$ cat config.mk
export PLATFORM = asap7
export DESIGN_NAME = fetch_aligner
export DESIGN_NICKNAME = d
export VERILOG_FILES = /design/src/rtl/rv_fetch_pkg.sv /design/src/rtl/fetch_hold_buf.sv /design/src/rtl/fetch_aligner.sv
export SDC_FILE = /design/constraint.sdc
export NUM_CORES = 1
export LEC_CHECK = 0
export ABC_AREA = 1
export BUFFER_PORTS_ARGS = -buffer_cell BUFx2_ASAP7_75t_R
export CAP_MARGIN = 20
export CORE_UTILIZATION = 47
export CORNER = BC
export DETAILED_ROUTE_END_ITERATION = 7
export GPL_TIMING_DRIVEN = 0
export PLACE_DENSITY_LB_ADDON = 0.08
export SLEW_MARGIN = 0
export SYNTH_ARGS = -nofsm -noshare
export SYNTH_HDL_FRONTEND = slang
export SYNTH_SLANG_ARGS = --single-unit
$ cat constraint.sdc
# times in ps, capacitances in fF
create_clock -name clk -period 330 [get_ports clk]
set_input_delay 0 -clock clk [delete_from_list [all_inputs] [get_ports clk]]
set_output_delay 0 -clock clk [all_outputs]
set_load 2 [all_outputs]
$ cat src/rtl/rv_fetch_pkg.sv
// Shared definitions for the instruction fetch path: FSM states and RISC-V
// instruction-length encoding constants.
package rv_fetch_pkg;

    typedef enum logic [1:0] {
        S_REQ  = 2'd0,
        S_WAIT = 2'd1,
        S_OUT  = 2'd2
    } fetch_state_t;

    localparam logic [1:0]  RV_OP_32B = 2'b11;
    localparam logic [31:0] RV_ILEN_C = 32'd2;

    function automatic logic is_32b_low(input logic [15:0] hw);
        return hw[1:0] == RV_OP_32B;
    endfunction

endpackage

$ cat src/rtl/fetch_hold_buf.sv
// Spare-halfword register: keeps the upper half of a fetched word and its
// address so the next instruction can start from it without refetching.
module fetch_hold_buf
    import rv_fetch_pkg::*;
(
    input  logic        clk,
    input  logic        rst,
    input  logic        load,
    input  logic        clear,
    input  logic [15:0] load_hw,
    input  logic [31:0] load_pc,
    output logic        valid,
    output logic [15:0] hw,
    output logic [31:0] pc,
    output logic        is_32b
);

    // clear wins over load so a redirect always empties the buffer
    always_ff @(posedge clk) begin
        if (rst) begin
            valid <= 1'b0;
            hw    <= 16'h0000;
            pc    <= 32'h0000_0000;
        end else if (clear) begin
            valid <= 1'b0;
        end else if (load) begin
            valid <= 1'b1;
            hw    <= load_hw;
            pc    <= load_pc;
        end
    end

    assign is_32b = is_32b_low(hw);

endmodule

$ cat src/rtl/fetch_aligner.sv
// Fetch aligner: issues word reads for the current fetch PC and hands decode one
// aligned 32-bit or compressed instruction per handshake.
//
// state  | meaning
// S_REQ  | request word at fetch_pc (held off while a stale response is pending)
// S_WAIT | one request outstanding, waiting for its response
// S_OUT  | instr_* valid, waiting for decode to accept
module fetch_aligner
    import rv_fetch_pkg::*;
#(
    parameter logic [31:0] RESET_PC = 32'h0000_0000,
    parameter bit          C_EXT    = 1'b1
) (
    input  logic        clk,
    input  logic        rst,
    input  logic        redirect_valid,
    input  logic [31:0] redirect_pc,
    output logic        imem_req_valid,
    input  logic        imem_req_ready,
    output logic [31:0] imem_addr,
    input  logic        imem_rsp_valid,
    input  logic [31:0] imem_rsp_data,
    output logic        instr_valid,
    input  logic        instr_ready,
    output logic [31:0] instr_data,
    output logic [31:0] instr_pc,
    output logic        instr_is_c
);

    localparam logic [31:0] RESET_FETCH = {RESET_PC[31:2], C_EXT & RESET_PC[1], 1'b0};

    fetch_state_t state, state_nxt;
    logic [31:0]  fetch_pc, fetch_pc_nxt;
    logic         discard, discard_nxt;
    logic [31:0]  word_addr;
    logic         ptr;
    logic         req_fire;

    logic         hold_valid, hold_is_32b, hold_load, hold_clear;
    logic [15:0]  hold_hw;
    logic [31:0]  hold_pc;

    logic         out_load, out_c_nxt;
    logic [31:0]  out_data_nxt, out_pc_nxt;

    logic         unused_redirect_bit0;
    assign unused_redirect_bit0 = redirect_pc[0];

    assign word_addr      = {fetch_pc[31:2], 2'b00};
    assign ptr            = C_EXT && fetch_pc[1];
    assign imem_req_valid = (state == S_REQ) && !discard && !rst;
    assign imem_addr      = word_addr;
    assign req_fire       = imem_req_valid && imem_req_ready;
    assign instr_valid    = (state == S_OUT);

    fetch_hold_buf u_hold (
        .clk     (clk),
        .rst     (rst),
        .load    (hold_load),
        .clear   (hold_clear),
        .load_hw (imem_rsp_data[31:16]),
        .load_pc (word_addr + RV_ILEN_C),
        .valid   (hold_valid),
        .hw      (hold_hw),
        .pc      (hold_pc),
        .is_32b  (hold_is_32b)
    );

    always_comb begin
        state_nxt    = state;
        fetch_pc_nxt = fetch_pc;
        discard_nxt  = discard && !imem_rsp_valid;
        hold_load    = 1'b0;
        hold_clear   = 1'b0;
        out_load     = 1'b0;
        out_data_nxt = instr_data;
        out_pc_nxt   = instr_pc;
        out_c_nxt    = instr_is_c;

        if (redirect_valid) begin
            state_nxt    = S_REQ;
            hold_clear   = 1'b1;
            fetch_pc_nxt = {redirect_pc[31:2], C_EXT && redirect_pc[1], 1'b0};
            // a response already on the bus this cycle is simply ignored
            discard_nxt  = req_fire
                        || ((state == S_WAIT) && !imem_rsp_valid)
                        || (discard && !imem_rsp_valid);
        end else begin
            case (state)
                S_REQ: begin
                    if (req_fire) state_nxt = S_WAIT;
                end
                S_WAIT: begin
                    if (imem_rsp_valid) begin
                        state_nxt    = S_OUT;
                        out_load     = 1'b1;
                        fetch_pc_nxt = word_addr + 32'd4;
                        if (hold_valid) begin
                            out_data_nxt = {imem_rsp_data[15:0], hold_hw};
                            out_pc_nxt   = hold_pc;
                            out_c_nxt    = 1'b0;
                            hold_load    = 1'b1;
                        end else if (ptr) begin
                            if (!is_32b_low(imem_rsp_data[31:16])) begin
                                out_data_nxt = {16'h0000, imem_rsp_data[31:16]};
                                out_pc_nxt   = word_addr + RV_ILEN_C;
                                out_c_nxt    = 1'b1;
                            end else begin
                                // upper half starts a 32-bit instr: park it, fetch the rest
                                out_load  = 1'b0;
                                hold_load = 1'b1;
                                state_nxt = S_REQ;
                            end
                        end else if (C_EXT && !is_32b_low(imem_rsp_data[15:0])) begin
                            out_data_nxt = {16'h0000, imem_rsp_data[15:0]};
                            out_pc_nxt   = word_addr;
                            out_c_nxt    = 1'b1;
                            hold_load    = 1'b1;
                        end else begin
                            out_data_nxt = imem_rsp_data;
                            out_pc_nxt   = word_addr;
                            out_c_nxt    = 1'b0;
                        end
                    end
                end
                S_OUT: begin
                    if (instr_ready) begin
                        if (hold_valid && !hold_is_32b) begin
                            out_load     = 1'b1;
                            out_data_nxt = {16'h0000, hold_hw};
                            out_pc_nxt   = hold_pc;
                            out_c_nxt    = 1'b1;
                            hold_clear   = 1'b1;
                        end else begin
                            state_nxt = S_REQ;
                        end
                    end
                end
                default: state_nxt = S_REQ;
            endcase
        end
    end

    always_ff @(posedge clk) begin
        if (rst) begin
            state <= S_REQ;
        end else begin
            state <= state_nxt;
        end
    end

    always_ff @(posedge clk) begin
        if (rst) begin
            fetch_pc   <= RESET_FETCH;
            discard    <= 1'b0;
            instr_data <= 32'h0000_0000;
            instr_pc   <= RESET_PC;
            instr_is_c <= 1'b0;
        end else begin
            fetch_pc <= fetch_pc_nxt;
            discard  <= discard_nxt;
            if (out_load) begin
                instr_data <= out_data_nxt;
                instr_pc   <= out_pc_nxt;
                instr_is_c <= out_c_nxt;
            end
        end
    end

endmodule

==> run_results.csv, run 1 <==
group,metric,value,unit
outcome,outcome,"completed",
logic_synthesis,syn_area_per_cell,0.122,um^2
die,io_pins,169,
layout,final_cell_area,162,um^2
critical_path,cp-end-kind,"flop",
placed_design,port-buffer-count,163,
die,die_h,18.1,um
global_route,grt_max_degree,17,
power_and_ir_drop,irDropWorstVdd,4650,uV
critical_path,cp.arrival,295,ps
worst_hold_path,min_to,"fetch_pc[14]",
worst_hold_path,hp-start,"redirect_pc[14]",
clock_network,clock_sinks,146,
power_and_ir_drop,pwr-share-clk,42.4,%
clock_network,cts_tree,"built",
layout,n_antenna_cell,0,
critical_path,crit_type,"reg2reg",
layout,final_nets,1515,
clock_network,htree_levels,4,
critical_path,reg2regPathDepth,10,
placed_design,post-place-ws,111,ps
power_and_ir_drop,power.density,10600,nW/um^2
logic_synthesis,synth_xor_area_share,0.395,%
job,maxCapViolCount,0,
critical_path,reg2reg_to,"instr_data[16]",
timing,clock.fmax,4230,MHz
critical_path,crit-reg2reg-launch,"u_hold.valid",
logic_synthesis,synth_compound_area_share,36.1,%
logic_synthesis,synthCells,1003,
critical_path,rrSetupSlack,93,ps
route,wl_per_cell,1.94,um
power_and_ir_drop,p_leak,97.5,nW
die,die_area,328,um^2
logic_synthesis,ys_seq_elements,146,
power_and_ir_drop,intPower,1.27,mW
global_route,grt_pass1_wl,4850,um
timing,maxSlewHeadroom,80.4,%
power_and_ir_drop,combPwrFrac,16.4,%
logic_synthesis,yosys_warnings,1,
route,drt_first_iter_violations,123,
critical_path,cp_max_fo,10,
critical_path,cp_top_family,"buffers and inverters",
route,vias_per_cell,6.57,
placed_design,place_area,137,um^2
clock_network,cts_resized,0,
clock_network,clk_pin_slew,13,ps
timing,finalCritPeriodShare,71.7,%
logic_synthesis,synth.top_cells.by_area,"DFFHQNx1 35%, AOI21x1 12%, AO21x1 8.4%",
timing,rsz0062_at_grt,"false",
layout,layout-drive-gt1-share,44.6,%
critical_path,worstPathCellList,"INVx2, OA21x2, AND3x1, OAI21x1, BUFx3, BUFx3, OAI21x1, BUFx2, AOI21x1, BUFx2",
logic_synthesis,ys_seq_area_share,34.9,%
global_route,grt.total_usage,11.4,%
layout,area_delta_synth_final,32.7,%
layout,final_util,63.3,%
logic_synthesis,netlist_area,122,um^2
worst_hold_path,worst_hold_path_type,"in2reg",
clock_network,clock_path_buffers,2,
critical_path,cp.buffers_inverters,5,
route,drt_wl_total,3060,um
logic_synthesis,synth_top_cell_by_area,"DFFHQNx1",
logic_synthesis,synth_top_area_share,34.9,%
timing,finalMaxSlewViolations,0,
die,die_x,18.1,um
global_route,grt_overflow,0,
timing,hold_viol,0,
timing,tightestPinTransition,62.8,ps
power_and_ir_drop,p_sw_share,26.2,%
timing,finalWorstSetupSlack,93.4,ps
die,core,255,um^2
power_and_ir_drop,switching_power,0.449,mW
die,rows,59,
global_route,grt_pass1_vias,10100,
timing,setup_tns,0,ps
placed_design,hpwl,2250,um
route,routed-via-count,10300,
logic_synthesis,synth_comb_area_leader,"compound AO/OA/AOI/OAI gates",
route,drcViolationCount,0,
logic_synthesis,ys_types,34,
critical_path,cp-start-kind,"flop",
route,drtAntennaViolNets,0,
logic_synthesis,synthAdderAreaFrac,0,%
timing,min_period,237,ps
critical_path,critPathMaxStageDelay,53,ps
worst_hold_path,whs_path_depth,6,
power_and_ir_drop,p_seq_share,41.2,%
critical_path,required,389,ps
route,drt-pass1-iter-count,4,
logic_synthesis,synthSimpleGateAreaFrac,16.9,%
timing,skew,4.00,ps
placed_design,gp_congestion,0.578,
critical_path,cp_slowest_cell,"DFFHQNx1",
timing,setup_violations,0,
clock_network,worstSkewPairLatency,63,ps
clock_network,clockRootBuffer,"BUFx4",
die,start_util,47.7,%
clock_network,numCtsBuffers,17,
cells in the mapped netlist, drive strengths merged:
cell	instances
AND2	30
OA21	46
INV	131
AO22	23
AND4	2
XOR2	3
OA211	2
OAI21	71
OR2	4
NOR3	1
AO32	1
NOR2	111
NAND2	49
AOI211	2
AOI22	15
TIELO	1
AOI21	126
AO21	117
NAND3	11
AO221	1
AND3	12
BUF	98
DFFHQN	146
tightest hold or removal path: cells and delay by family:
family                 cells  cell delay, ps
AOI/OAI and AO/OA          2              29
buffers and inverters      4              47
state kept, by name, summed over array words and instances (netlist names):
name / flops
fetch_pc: 31
u_hold.hw: 16
instr_is_c: 1
u_hold.valid: 1
state: 2
discard: 1
instr_pc: 31
u_hold.pc: 31
instr_data: 32
routing by layer:
metal	up-vias	track usage, %	wire length, um
M1	4148	-	-
M2	5561	24.8	1150
M4	117	2.38	227
M6	0	0	0
M7	-	0	0
M3	522	25.2	1580
M5	0	2.99	101
cells in the final DEF, fill, tap and decap left out, types with 15 or more instances in the layout:
cell,instances
BUFx2,490
DFFHQNx1,146
AOI21x1,126
INVx1,124
AO21x1,117
NOR2x1,105
OAI21x1,71
NAND2x1,47
OA21x2,46
AND2x2,30
AO22x1,23
BUFx3,17
BUFx10,16
AOI22x1,15
power by group through the flow:
stage	sequential [mW]	clock (mW)	combinational (mW)
2_1_floorplan	0.725	0	0.161
3_3_place_gp	0.728	0	0.216
3_5_place_dp	0.728	0	0.216
4_1_cts	0.707	0.727	0.281
5_1_grt	0.707	0.748	0.295
6_report	0.706	0.727	0.282
through the flow:
| step | instances | hold slack [ps] | power, mW |
|---|---|---|---|
| 2_1_floorplan | 1005 | 3.72 | 0.887 |
| 4_1_cts | 1575 | 0.282 | 1.72 |
| 3_5_place_dp | 1286 | 17.2 | 0.944 |
| 5_1_grt | 1575 | 0.0373 | 1.75 |
| 6_report | 1575 | 1.89 | 1.72 |
| 3_3_place_gp | 1286 | 16.8 | 0.944 |
area by class of cell:
type | instances | area (um^2)
flip-flops and latches | 146 | 42.6
inverters | 131 | 5.92
multi-input cells | 627 | 65.1
clock buffers | 22 | 4.83
fillers | 1550 | 93.7
clock inverters | 9 | 0.787
well taps | 118 | 3.44
repair buffers | 421 | 30.7
plain buffers | 98 | 8.31
tie cells | 3 | 0.131
worst max path at each step:
stage | startpoint | end | slack, ps | cells past startpoint
6_report | u_hold.valid | instr_data[16] | 93 | 10
5_1_grt | u_hold.valid | instr_data[16] | 84 | 10
4_1_cts | u_hold.valid | instr_data[16] | 94 | 10
3_5_place_dp | fetch_pc[2] | fetch_pc[12] | 111 | 7
3_3_place_gp | fetch_pc[2] | fetch_pc[12] | 111 | 7
2_1_floorplan | fetch_pc[2] | fetch_pc[12] | 130 | 7
cells by family (layout without fill, tap and decap cells):
logic type      Yosys count  after routing
other cells               1              3
compound gates          404            404
xor+xnor                  3              3
buf+inv                 229            681
simple gates            220            220
flops                   146            146
what timing repair did:
action	CTS	global route
hold buffers	258	0
setup buffers	0	0
endpoints found under the hold margin	84	0
(Power assumes the default switching activity.)
==> run 2, diff against run 1 <==
- clock period: 330 -> 200 ps (I/O delays scaled with it)
==> run 2 against run 1 <==
Die area did not move. Via count rose by 0.53%. Sequential share of layout area fell by 0.35 points.
==> run_results.csv, run 2 (same netlist as run 1, synthesis figures left out) <==
group,metric,value,unit
route,drtAntennaViolNets,0,
job,maxCapViolCount,0,
timing,hold_viol,0,
critical_path,crit_type,"reg2reg",
timing,setup_tns,0,ps
timing,clock.fmax,5010,MHz
placed_design,dp.cells,1286,
placed_design,port-buffer-count,163,
critical_path,cp-end-kind,"flop",
layout,final_util,64.3,%
layout,n_antenna_cell,0,
clock_network,clock_path_buffers,2,
die,start_util,47.7,%
placed_design,hpwl,2250,um
route,drt_first_iter_violations,124,
clock_network,numCtsBuffers,17,
route,wl_per_cell,1.95,um
die,io_pins,169,
worst_hold_path,worst_hold_path_type,"in2reg",
timing,min_period,200,ps
critical_path,required,253,ps
layout,area_delta_synth_final,34.7,%
outcome,outcome,"completed",
layout,multi_input_area,65.2,um^2
critical_path,cp_max_fo,7,
global_route,grt_overflow,0,
layout,mostFrequentLayoutCells,"481 x BUFx2, 141 x DFFHQNx1, 126 x AOI21x1, 122 x INVx1, 117 x AO21x1",
layout,final_common_cell,"BUFx2",
layout,fillCellCount,1510,
power_and_ir_drop,p_leak,101,nW
global_route,grt.total_usage,11.5,%
timing,skew,4.52,ps
timing,finalCritPeriodShare,99.9,%
global_route,grt_max_degree,17,
route,drt_wl_total,3100,um
placed_design,gp_congestion,0.578,
route,drt-pass1-iter-count,4,
critical_path,cp-start-kind,"flop",
power_and_ir_drop,irDropWorstVdd,7710,uV
timing,tightestPinTransition,62.6,ps
clock_network,htree_levels,4,
timing,finalMaxSlewViolations,0,
layout,regMostFlops,"instr_data",
timing,maxSlewHeadroom,80.4,%
die,die_area,328,um^2
layout,final_nets,1533,
layout,layout-drive-gt1-share,46.0,%
die,die_h,18.1,um
clock_network,cts_tree,"built",
layout,largest_register_ffs,32,
global_route,grt_pass1_wl,4880,um
timing,rsz0062_at_grt,"true",
die,core,255,um^2
layout,final_cells,1593,
layout,regArea,42.6,um^2
clock_network,clk_pin_slew,15,ps
global_route,grt_pass1_vias,10100,
critical_path,cp.arrival,253,ps
die,rows,59,
route,routed-via-count,10400,
die,die_x,18.1,um
timing,setup_violations,0,
clock_network,clockRootBuffer,"BUFx4",
clock_network,clock_sinks,146,
route,drcViolationCount,0,
power_and_ir_drop,power.density,17300,nW/um^2
route,vias_per_cell,6.53,
clock_network,worstSkewPairLatency,63,ps
## run 2: changes by cell type in the layout (fill, tap and decap cells not counted)
cell and change:
AND3x1 -1, AND3x2 +1, BUFx2 -9, BUFx3 +20, INVx2 +2, BUFx4f +3, BUFx12f +1, DFFHQNx1 -5
BUFx6f +3, NAND2x1 -3, NAND2x2 +3, INVx1 -2, DFFHQNx2 +5
## run 2: report_power, final
part	leakage (nW)	switching [mW]	total (mW)	internal (mW)
Sequential	24.2	0.0312	1.17	1.13
Clock	5.25	0.485	1.20	0.711
Combinational	71.7	0.224	0.472	0.248
## run 2: area by class of cell
type                            instances  area share [%]
Clock buffer                           22            2.94
Sequential cell                       146            26.0
Tie cell                                3          0.0799
Inverter                              131            3.62
Buffer                                 98            5.35
Clock inverter                          9           0.480
Tap cell                              118            2.10
Multi-Input combinational cell        627            39.7
Timing Repair Buffer                  439            19.7
## run 2: final timing paths
check / slack (ps) / from / endpoint / cells past startpoint
max reg2reg: 0.3 / state[1] / u_hold.hw[11] / 10
min reg2reg: 36 / instr_data[3] / instr_data[3] / 1
max: 0.3 / state[1] / u_hold.hw[11] / 10
min: 1 / redirect_pc[14] / fetch_pc[14] / 6
## run 2: stage by stage
stage	setup slack, ps	power, mW	hold WS [ps]	area, um^2
6_report	0.266	2.83	0.972	164
3_5_place_dp	-18.7	1.56	17.2	137
3_3_place_gp	-19.1	1.56	16.8	137
5_1_grt	-5.55	2.89	0.469	164
4_1_cts	0.183	2.83	0.0529	162
2_1_floorplan	0.135	1.46	3.72	122
## run 2: routing by layer
layer  track usage, %  vias to the layer above  share of wire [%]  wire (um)
M1                  -                     4184                  -          -
M2               25.0                     5529                 37       1160
M3               25.4                      569                 52       1610
M4               2.35                      121                7.4        231
M5               2.91                        0                3.3        101
M6                  0                        0                  0          0
M7                  0                        -                  0          0
## run 2: critical path, cell delays in order (launching register included)
cell and delay [ps]:
DFFHQNx1 44, INVx3 10, NOR2x2 13, NAND2x2 14
NOR2x2 15, INVx4 8, NOR2x2 20, INVx5 15
BUFx3 20, AOI21x1 9, OA21x2 17
## run 2: repair_timing
| item | 4_1_cts | 5_1_grt |
|---|---|---|
| setup endpoints to repair | 126 | 127 |
| hold buffers | 254 | 1 |
| pin swaps | 3 | 8 |
| gates cloned | 0 | 1 |
| setup buffers | 5 | 15 |
| resized for setup | 11 | 16 |
| endpoints found under the hold margin | 84 | 1 |
==> run 3, diff against run 2 <==
- SETUP_SLACK_MARGIN: not set -> 5.0
==> run 3 against run 2 <==
First-iteration DRC count shrank 23%. Clock skew shrank 0.92 ps. Flip-flop and latch count stayed put. Highest routed layer unchanged. Sequential share of layout area shrank 0.51 points. Final area increased by 2.1%. Hold slack gained 1.5 ps. Critical path type unchanged. Clock power up 20%.
==> run_results.csv, run 3 (same netlist as run 1, synthesis figures left out) <==
group,metric,value,unit
clock_network,htree_levels,4,
power_and_ir_drop,irDropWorstVdd,7890,uV
route,drt_wl_total,3150,um
power_and_ir_drop,combPwrFrac,15.5,%
placed_design,gp_congestion,0.574,
layout,final_util,65.6,%
die,io_pins,169,
route,m4_length,272,um
route,drt-pass1-iter-count,4,
outcome,outcome,"completed",
die,die_h,18.1,um
timing,finalCritPeriodShare,97.9,%
global_route,grt_pass1_wl,4870,um
die,die_area,328,um^2
critical_path,cp.buffers_inverters,4,
power_and_ir_drop,p_sw_share,23.9,%
critical_path,crit_path_frequent_cell,"NOR2x2",
timing,setup_violations,0,
layout,n_antenna_cell,0,
placed_design,hpwl,2240,um
job,maxCapViolCount,0,
power_and_ir_drop,intPower,2.35,mW
timing,hold_viol,0,
layout,fillCellCount,1447,
critical_path,reg2regPathDepth,9,
die,die_x,18.1,um
layout,final_nets,1545,
critical_path,crit_type,"reg2reg",
critical_path,cp_slowest_cell,"DFFHQNx1",
clock_network,numCtsBuffers,17,
route,drcViolationCount,0,
critical_path,reg2reg_to,"u_hold.hw[6]",
critical_path,cp.arrival,248,ps
route,wirelength_m2,1170,um
clock_network,clock_sinks,146,
global_route,grt_max_degree,17,
route,route.m3.wl,1600,um
route,wl_per_cell,1.96,um
clock_network,clock_path_buffers,2,
timing,finalMaxSlewViolations,0,
timing,tightestPinTransition,56.3,ps
critical_path,cp_max_fo,10,
clock_network,worstSkewPairLatency,62,ps
timing,maxSlewHeadroom,82.4,%
power_and_ir_drop,p_seq_share,37.8,%
critical_path,endpoint,"u_hold.hw[6]",
timing,whs,2.43,ps
power_and_ir_drop,pwr-share-clk,46.7,%
layout,layout-drive-gt1-share,46.7,%
timing,skew,3.59,ps
die,start_util,47.7,%
layout,regMostFlops,"instr_data",
critical_path,cp-start-kind,"flop",
critical_path,critPathMaxStageDelay,43,ps
critical_path,cp-startpoint,"state[1]",
layout,mostFrequentLayoutCells,"477 x BUFx2, 139 x DFFHQNx1, 126 x AOI21x1, 122 x INVx1, 117 x AO21x1",
route,vias_per_cell,6.44,
critical_path,crit_cells,9,
layout,final_common_cell,"BUFx2",
route,drtAntennaViolNets,0,
critical_path,worstPathCellList,"INVx3, NOR2x2, NAND2x2, NOR2x2, INVx4, NOR2x2, INVx5, BUFx12f, OA21x2",
worst_hold_path,hp-start,"redirect_pc[14]",
die,core,255,um^2
worst_hold_path,worst_hold_path_type,"in2reg",
clock_network,cts_tree,"built",
placed_design,dp.cells,1286,
layout,final_cells,1605,
layout,largest_register_ffs,32,
global_route,grt_overflow,0,
power_and_ir_drop,p_leak,106,nW
global_route,grt.total_usage,11.6,%
timing,clock.fmax,5110,MHz
clock_network,clockRootBuffer,"BUFx4",
route,routed-via-count,10300,
power_and_ir_drop,switching_power,0.738,mW
critical_path,cp_top_family,"simple AND/OR/NAND/NOR gates",
critical_path,cp-end-kind,"flop",
power_and_ir_drop,power.density,18400,nW/um^2
critical_path,crit-reg2reg-launch,"state[1]",
critical_path,required,252,ps
placed_design,port-buffer-count,163,
global_route,grt_pass1_vias,10100,
die,rows,59,
critical_path,rrSetupSlack,4,ps
timing,rsz0062_at_grt,"true",
layout,area_delta_synth_final,37.5,%
route,drt_first_iter_violations,96,
timing,min_period,196,ps
clock_network,clk_pin_slew,13,ps
-- run 3: changes by cell type in the layout (fill, tap and decap cells not counted), moves of 2 or more --
| cell | change |
|---|---|
| BUFx24 | +2 |
| BUFx12 | +4 |
| INVx3 | -4 |
| BUFx4f | +3 |
| BUFx2 | -4 |
| DFFHQNx2 | +2 |
| BUFx6f | +11 |
| DFFHQNx1 | -2 |
-- run 3: how the worst min path moves through the flow --
stage                         end  slack [ps]  cells past startpoint
floorplan            fetch_pc[13]           4                      2
global placement     fetch_pc[18]          17                      3
detailed placement   fetch_pc[18]          17                      3
CTS                  fetch_pc[14]         0.1                      6
global route        u_hold.hw[11]         0.2                      6
finish               fetch_pc[14]           2                      6
-- run 3: what timing repair did --
action	4_1_cts	5_1_grt
cloned	0	4
endpoints found under the hold margin	84	0
setup endpoints to repair	131	123
gates resized for setup	13	54
hold buffers	257	0
pin swaps	5	12
setup buffers	14	13
-- run 3: cell type report --
cell class              count  area (um^2)  share of cell area [%]
multi-input cells         627         65.4                    39.0
flip-flops and latches    146         42.7                    25.5
repair buffers            451         33.5                    20.0
plain buffers              98         9.51                    5.67
clock buffers              27         6.56                    3.92
inverters                 131         5.96                    3.56
well taps                 118         3.44                    2.05
clock inverters             4        0.408                   0.244
tie cells                   3        0.131                  0.0783
-- run 3: worst reg2reg max path, stage delays in order (launching register included) --
cell      delay, ps
DFFHQNx1         43
INVx3            12
NOR2x2           15
NAND2x2          17
NOR2x2           15
INVx4            10
NOR2x2           19
INVx5            18
BUFx12f          20
OA21x2           19
-- run 3: per-stage QoR --
step,total power [mW],setup slack (ps),area (um^2),TNS [ps]
final,3.09,4.13,168,0
after global routing,3.15,-3.06,168,-36.0
after CTS,3.08,5.17,165,0
after detailed placement,1.56,-15.5,137,-1233
after global placement,1.56,-15.4,137,-1200
after floorplan,1.46,5.74,122,0
-- run 3: per-layer routing --
metal | part of all wire [%] | GRT usage, %
M7 | 0 | 0
M6 | 0 | 0
M5 | 3.3 | 3.14
M4 | 8.6 | 2.54
M3 | 51 | 25.2
M2 | 37 | 25.2
-- run 3: power groups by stage --
stage	clock, mW	sequential (mW)	combinational, mW
after floorplan	0	1.20	0.266
after global placement	0	1.20	0.357
after detailed placement	0	1.20	0.357
after CTS	1.45	1.17	0.468
after global routing	1.48	1.17	0.498
final	1.44	1.17	0.477
